### src/rtl/sp_ram.sv
// ============================================================================
// Module   : sp_ram
// Brief    : Synchronous single-port RAM with one registered read port.
// Revision : 1.0 - initial release
// ============================================================================
`default_nettype none

module sp_ram #(
    parameter int WD = 8,
    parameter int AD = 4
) (
    input  logic        clk,
    input  logic        rst_n,
    input  logic        cs_n,
    input  logic        w_r_n,
    input  logic [AD:1] addr,
    input  logic [WD:1] din,
    output logic [WD:1] dout
);

    localparam int c_depth = 2 ** AD;

    // The array name and shape must stay fixed so hierarchical preloads can reach it.
    logic [WD:1] buffer [0:c_depth-1];

    logic w_wr_en;
    logic w_rd_en;

    // An X/Z on either control bit makes these false, so nothing is written.
    assign w_wr_en = (cs_n == 1'b0) && (w_r_n == 1'b1);
    assign w_rd_en = (cs_n == 1'b0) && (w_r_n == 1'b0);

    // Storage has no reset, so preloaded contents survive rst_n.
    always_ff @(posedge clk) begin
        if (rst_n && w_wr_en) begin
            buffer[addr] <= din;
        end
    end

    always_ff @(posedge clk or negedge rst_n) begin
        if (!rst_n) begin
            dout <= '0;
        end else if (w_rd_en) begin
            dout <= buffer[addr];
        end
    end

endmodule

`default_nettype wire

### config.mk
export PLATFORM = ihp-sg13g2
export DESIGN_NAME = sp_ram
export DESIGN_NICKNAME = d
export VERILOG_FILES = /design/src/rtl/sp_ram.sv
export SDC_FILE = /design/constraint.sdc
export NUM_CORES = 1
export LEC_CHECK = 0
export BUFFER_PORTS_ARGS = -buffer_cell sg13g2_buf_2
export CAP_MARGIN = 0
export CORE_UTILIZATION = 40
export CTS_BUF_LIST = sg13g2_buf_8
export CTS_CLUSTER_DIAMETER = 200
export DETAILED_ROUTE_END_ITERATION = 7
export GPL_TIMING_DRIVEN = 1
export SYNTH_ARGS = -nofsm -noshare
export SYNTH_HDL_FRONTEND = slang
export SYNTH_SLANG_ARGS = --single-unit
### constraint.sdc
create_clock -name clk -period 0.85 [get_ports clk]
set_input_delay 0 -clock clk [delete_from_list [all_inputs] [get_ports clk]]
set_output_delay 0 -clock clk [all_outputs]
set_load 0.02 [all_outputs]
After elaboration in Yosys (flattened, before gate mapping)
Memories as Yosys holds them, arrays and structs flattened. A register that Yosys moved wholly into a read port is not among the register bits. Cells that the tools add are included.

Multiplexer cells: 2. Bitwise logic cells: 2. Reduce and logical (&&, ||, !) cells: 4.

Operators by type and width (count): logical AND 1 bit (3); 2-to-1 mux 1 bit (2); inverter 1 bit (2); logical NOT 1 bit (1).

Register bits: 0. RAM bits: 128. Output and inout port bits: 8. Logic and storage cells: 9. Memories kept: 1.

Memories: buffer (words 16, width 8, rd ports 1, clocked after memory_dff 1, wr ports 1, line 24) `logic [WD:1] buffer [0:c_depth-1];`.

Depth between registers and ports, before layout
Word-level depth: 5. Gate-level depth with buffers: 7.

Worst setup path before layout
Ideal clock, no wire load.

Path type: input port to flip-flop. From: input port addr[2] (netlist bit). To: register dout[4] (netlist bit), read port of buffer. Arrival: 0.728 ns. Setup slack: -0.007 ns. Cell stages on the path: 6. Path buffers: 3. Cell sequence: buf_4 -> buf_8 -> buf_4 -> mux4_1 -> a22oi_1 -> a22oi_1.

RTL lines: start, declared (line 16) `input logic [AD:1] addr,`; end, declared (line 18) `output logic [WD:1] dout`.

==> summary.txt <==
Initial Util: 0.414
Fmax: 1140 MHz
R2r setup slk: -30 ps
Clk buf depth: 3
First-pass DRT Iterations: 4
First-pass GRT wire length: 32400 um
Die W: 206 um
Final Skew: 5.41 ps
Well Taps: 0
Worst Hold Class: in -> reg
Area grow syn2layout: 26.1%
Max-fanout violation count: 1
Fill cells: 1541
Worst Setup Slack, final: -27.3 ps
Worst Setup Start Kind: register
Ports: 24
Share of cells above drive strength 1: 0.209
Max Cap Viol: 0
Violated checks: fanout limit, setup timing
RSZ-0062 raised after global routing: true
R2r worst-path depth: 5
Cell Rows: 44
Worst Hold Path EP: buffer[15][5]$_DFFE_PP_
WP data arrival: 1050 ps
CTS buffer count: 49
Core Region: 28400 um^2
Setup CP Type: reg -> reg
Least-Margin Pin Slew: 317 ps
Power share of the combinational group: 0.081
Final Max Slew Viols: 0
Synth area leaders: dfrbpq_1 (57%), mux2_1 (18%), mux4_1 (8.1%)
Vias in the first global route: 4537
Max-slew headroom: 0.873
Vias: 4012
Fin nets: 731
R2r endpoint: dout[5]$_DFFE_PN0P_
Worst-skew pair later-pin latency: 300 ps
Final setup viols: 3
Multi-input gate area: 4390 um^2
Reg2reg start: buffer[14][4]$_DFFE_PP_
Clk root buf: buf_8
Cell Int Power: 14900 uW
DPL Wire Length: 15500 um
Place WS: -223 ps
Antenna violations before repair: 0
Die Area: 42600 um^2
Syn Std Cell Area: 11800 um^2
Clk pwr share: 0.355
DR WL/cell: 29.1 um
Die Y-Extent: 206 um
DRC Markers: 0
CP endpoint kind: register
Largest net degree at the start of global routing: 17
Max VDD drop: 8.35 mV
Hold path startpoint: din[6]
Min Clock Period, post-route: 877 ps
PortBufs: 23
Total routed wirelength: 20900 um
RD Place Congestion: 0.450
Clock Sink Count: 136
Routed Antenna Nets: 0
Initial DRC Count: 149
Number of diodes: 0
Hold path depth: 3
Synth Warn #: 1
Leakage: 0.951 uW
Setup bufs post-CTS: 0
Distinct cells, synth: 26
Status: finished with violations
Top cell type's share of synthesized area: 0.566
Syn Area/Cell: 26.4 um^2
Register clock-pin slew on the reported worst setup and hold paths: 20 ps
Cell taking the most area after synthesis: dfrbpq_1
Pwr dens: 1200 nW/um^2
Sw Ratio: 0.164
Placed Instances: 663
Final Instance Count excl. Fillers: 721
Share of the yosys chip area belonging to registers: 0.566
CTS tree: built
Final hold vios: 0
Flop and latch count out of synthesis: 136
Critical path peak fanout: 2
Period utilization: 1.03
Gr ovfl total: 0
Required time of the critical path: 1020 ps
Cells after synthesis: 446
Routed vias/inst: 5.56
Sequential power share: 0.564
# H-tree levels: 5
GRT Resource Usage Total: 0.0689
Switching Power: 2930 uW
Register Area: 6680 um^2
[synthesized netlist by cell type, drive strengths merged]
| master | count |
|---|---|
| or3 | 2 |
| nand2 | 8 |
| dfrbpq | 136 |
| mux2 | 135 |
| tiehi | 1 |
| and3 | 7 |
| a21o | 1 |
| nand2b | 8 |
| nor2 | 7 |
| nor4 | 7 |
| nor3 | 1 |
| a22oi | 16 |
| mux4 | 25 |
| dlygate4sd1 | 7 |
| nor2b | 8 |
| buf | 43 |
| or2 | 1 |
| inv | 9 |
| nand3b | 3 |
| and2 | 13 |
| a21oi | 8 |
[logic make-up (layout without fill, tap and decap cells)]
family,Yosys count,in the layout,share of synthesized area
other,1,128,0.000617
multiplexers,160,160,0.292
buffers and inverters,59,207,0.0656
AND/OR/NAND/NOR,65,65,0.0537
flip-flops,136,136,0.566
AO/OA/AOI/OAI,25,25,0.0220
[metrics by stage]
| stage | hold WS, ps | instance area, um^2 | power, uW | TNS, ps | utilization |
|---|---|---|---|---|---|
| final | 59.7 | 14800 | 17900 | -43.6 | 0.522 |
| after global routing | 53.2 | 14800 | 18400 | -398 | 0.522 |
| after CTS | 47.4 | 14800 | 17900 | -102 | 0.521 |
| after detailed placement | 249 | 13500 | 11600 | -22890 | 0.475 |
| after global placement | 251 | 13500 | 11500 | -20490 | 0.475 |
| after floorplan | 97.0 | 12700 | 11000 | 0 | - |
[routing by layer]
layer	up-vias	wire length, um	GRT usage
Metal2	1835	11700	0.170
Metal3	17	9190	0.112
Metal1	2160	-	-
Metal5	-	0	0
Metal4	0	74	0
[final cells by class]
class	instances	share of cell area
tie	128	0.0626
clock buffer	49	0.0779
inverter	9	0.00343
timing repair buffer	141	0.107
multi-input combinational	250	0.296
clock inverter	8	0.00294
sequential	136	0.450
[cell usage in the layout, fill, tap and decap left out, types with 2 or more instances in the layout]
cell type / instances
mux2_2: 16
tiehi: 128
buf_8: 74
inv_1: 16
and3_1: 7
mux4_1: 25
a22oi_1: 16
or3_2: 2
nor2b_1: 8
a21oi_1: 8
nand3b_1: 3
mux2_1: 119
nor4_2: 6
dfrbpq_2: 8
buf_1: 70
dlygate4sd3_1: 5
nand2_1: 8
buf_2: 35
nor2_1: 7
nand2b_1: 8
and2_1: 12
buf_4: 6
dfrbpq_1: 128
[power groups by stage]
stage	Clock (uW)	Sequential, uW	Combinational [uW]
2_1_floorplan	0	10000	998
3_3_place_gp	0	10100	1400
3_5_place_dp	0	10100	1430
4_1_cts	6380	10100	1460
5_1_grt	6710	10100	1580
6_report	6330	10100	1450
[sequential cells by signal, indices dropped and copies added (netlist names)]
name	count
dout	8
buffer	128
[worst max path at each step]
| stage | start | to | slack (ps) | cells after the start |
|---|---|---|---|---|
| after floorplan | addr[3] | buffer[5][7]$_DFFE_PP_ | 9 | 6 |
| after global placement | addr[2] | dout[8]$_DFFE_PN0P_ | -220 | 7 |
| after detailed placement | rst_n | buffer[1][2]$_DFFE_PP_ | -220 | 6 |
| after CTS | buffer[15][4]$_DFFE_PP_ | dout[5]$_DFFE_PN0P_ | -60 | 5 |
| after global routing | buffer[15][4]$_DFFE_PP_ | dout[5]$_DFFE_PN0P_ | -90 | 5 |
| final | buffer[14][4]$_DFFE_PP_ | dout[5]$_DFFE_PN0P_ | -30 | 5 |
[critical path, stage by stage (launching register included)]
cell and delay (ps):
dfrbpq_2 180, mux4_1 200, and2_2 110, nor4_2 100, buf_2 110, a22oi_1 50
[what timing repair did]
item / 4_1_cts / 5_1_grt
gates resized for setup: 5 / 10
gates cloned: 0 / 0
pin swaps: 0 / 2
setup endpoints to repair: 6 / 8
endpoints found under the hold margin: 19 / 0
hold buffers: 5 / 0
Note: power is estimated with default switching activity, not from simulation.
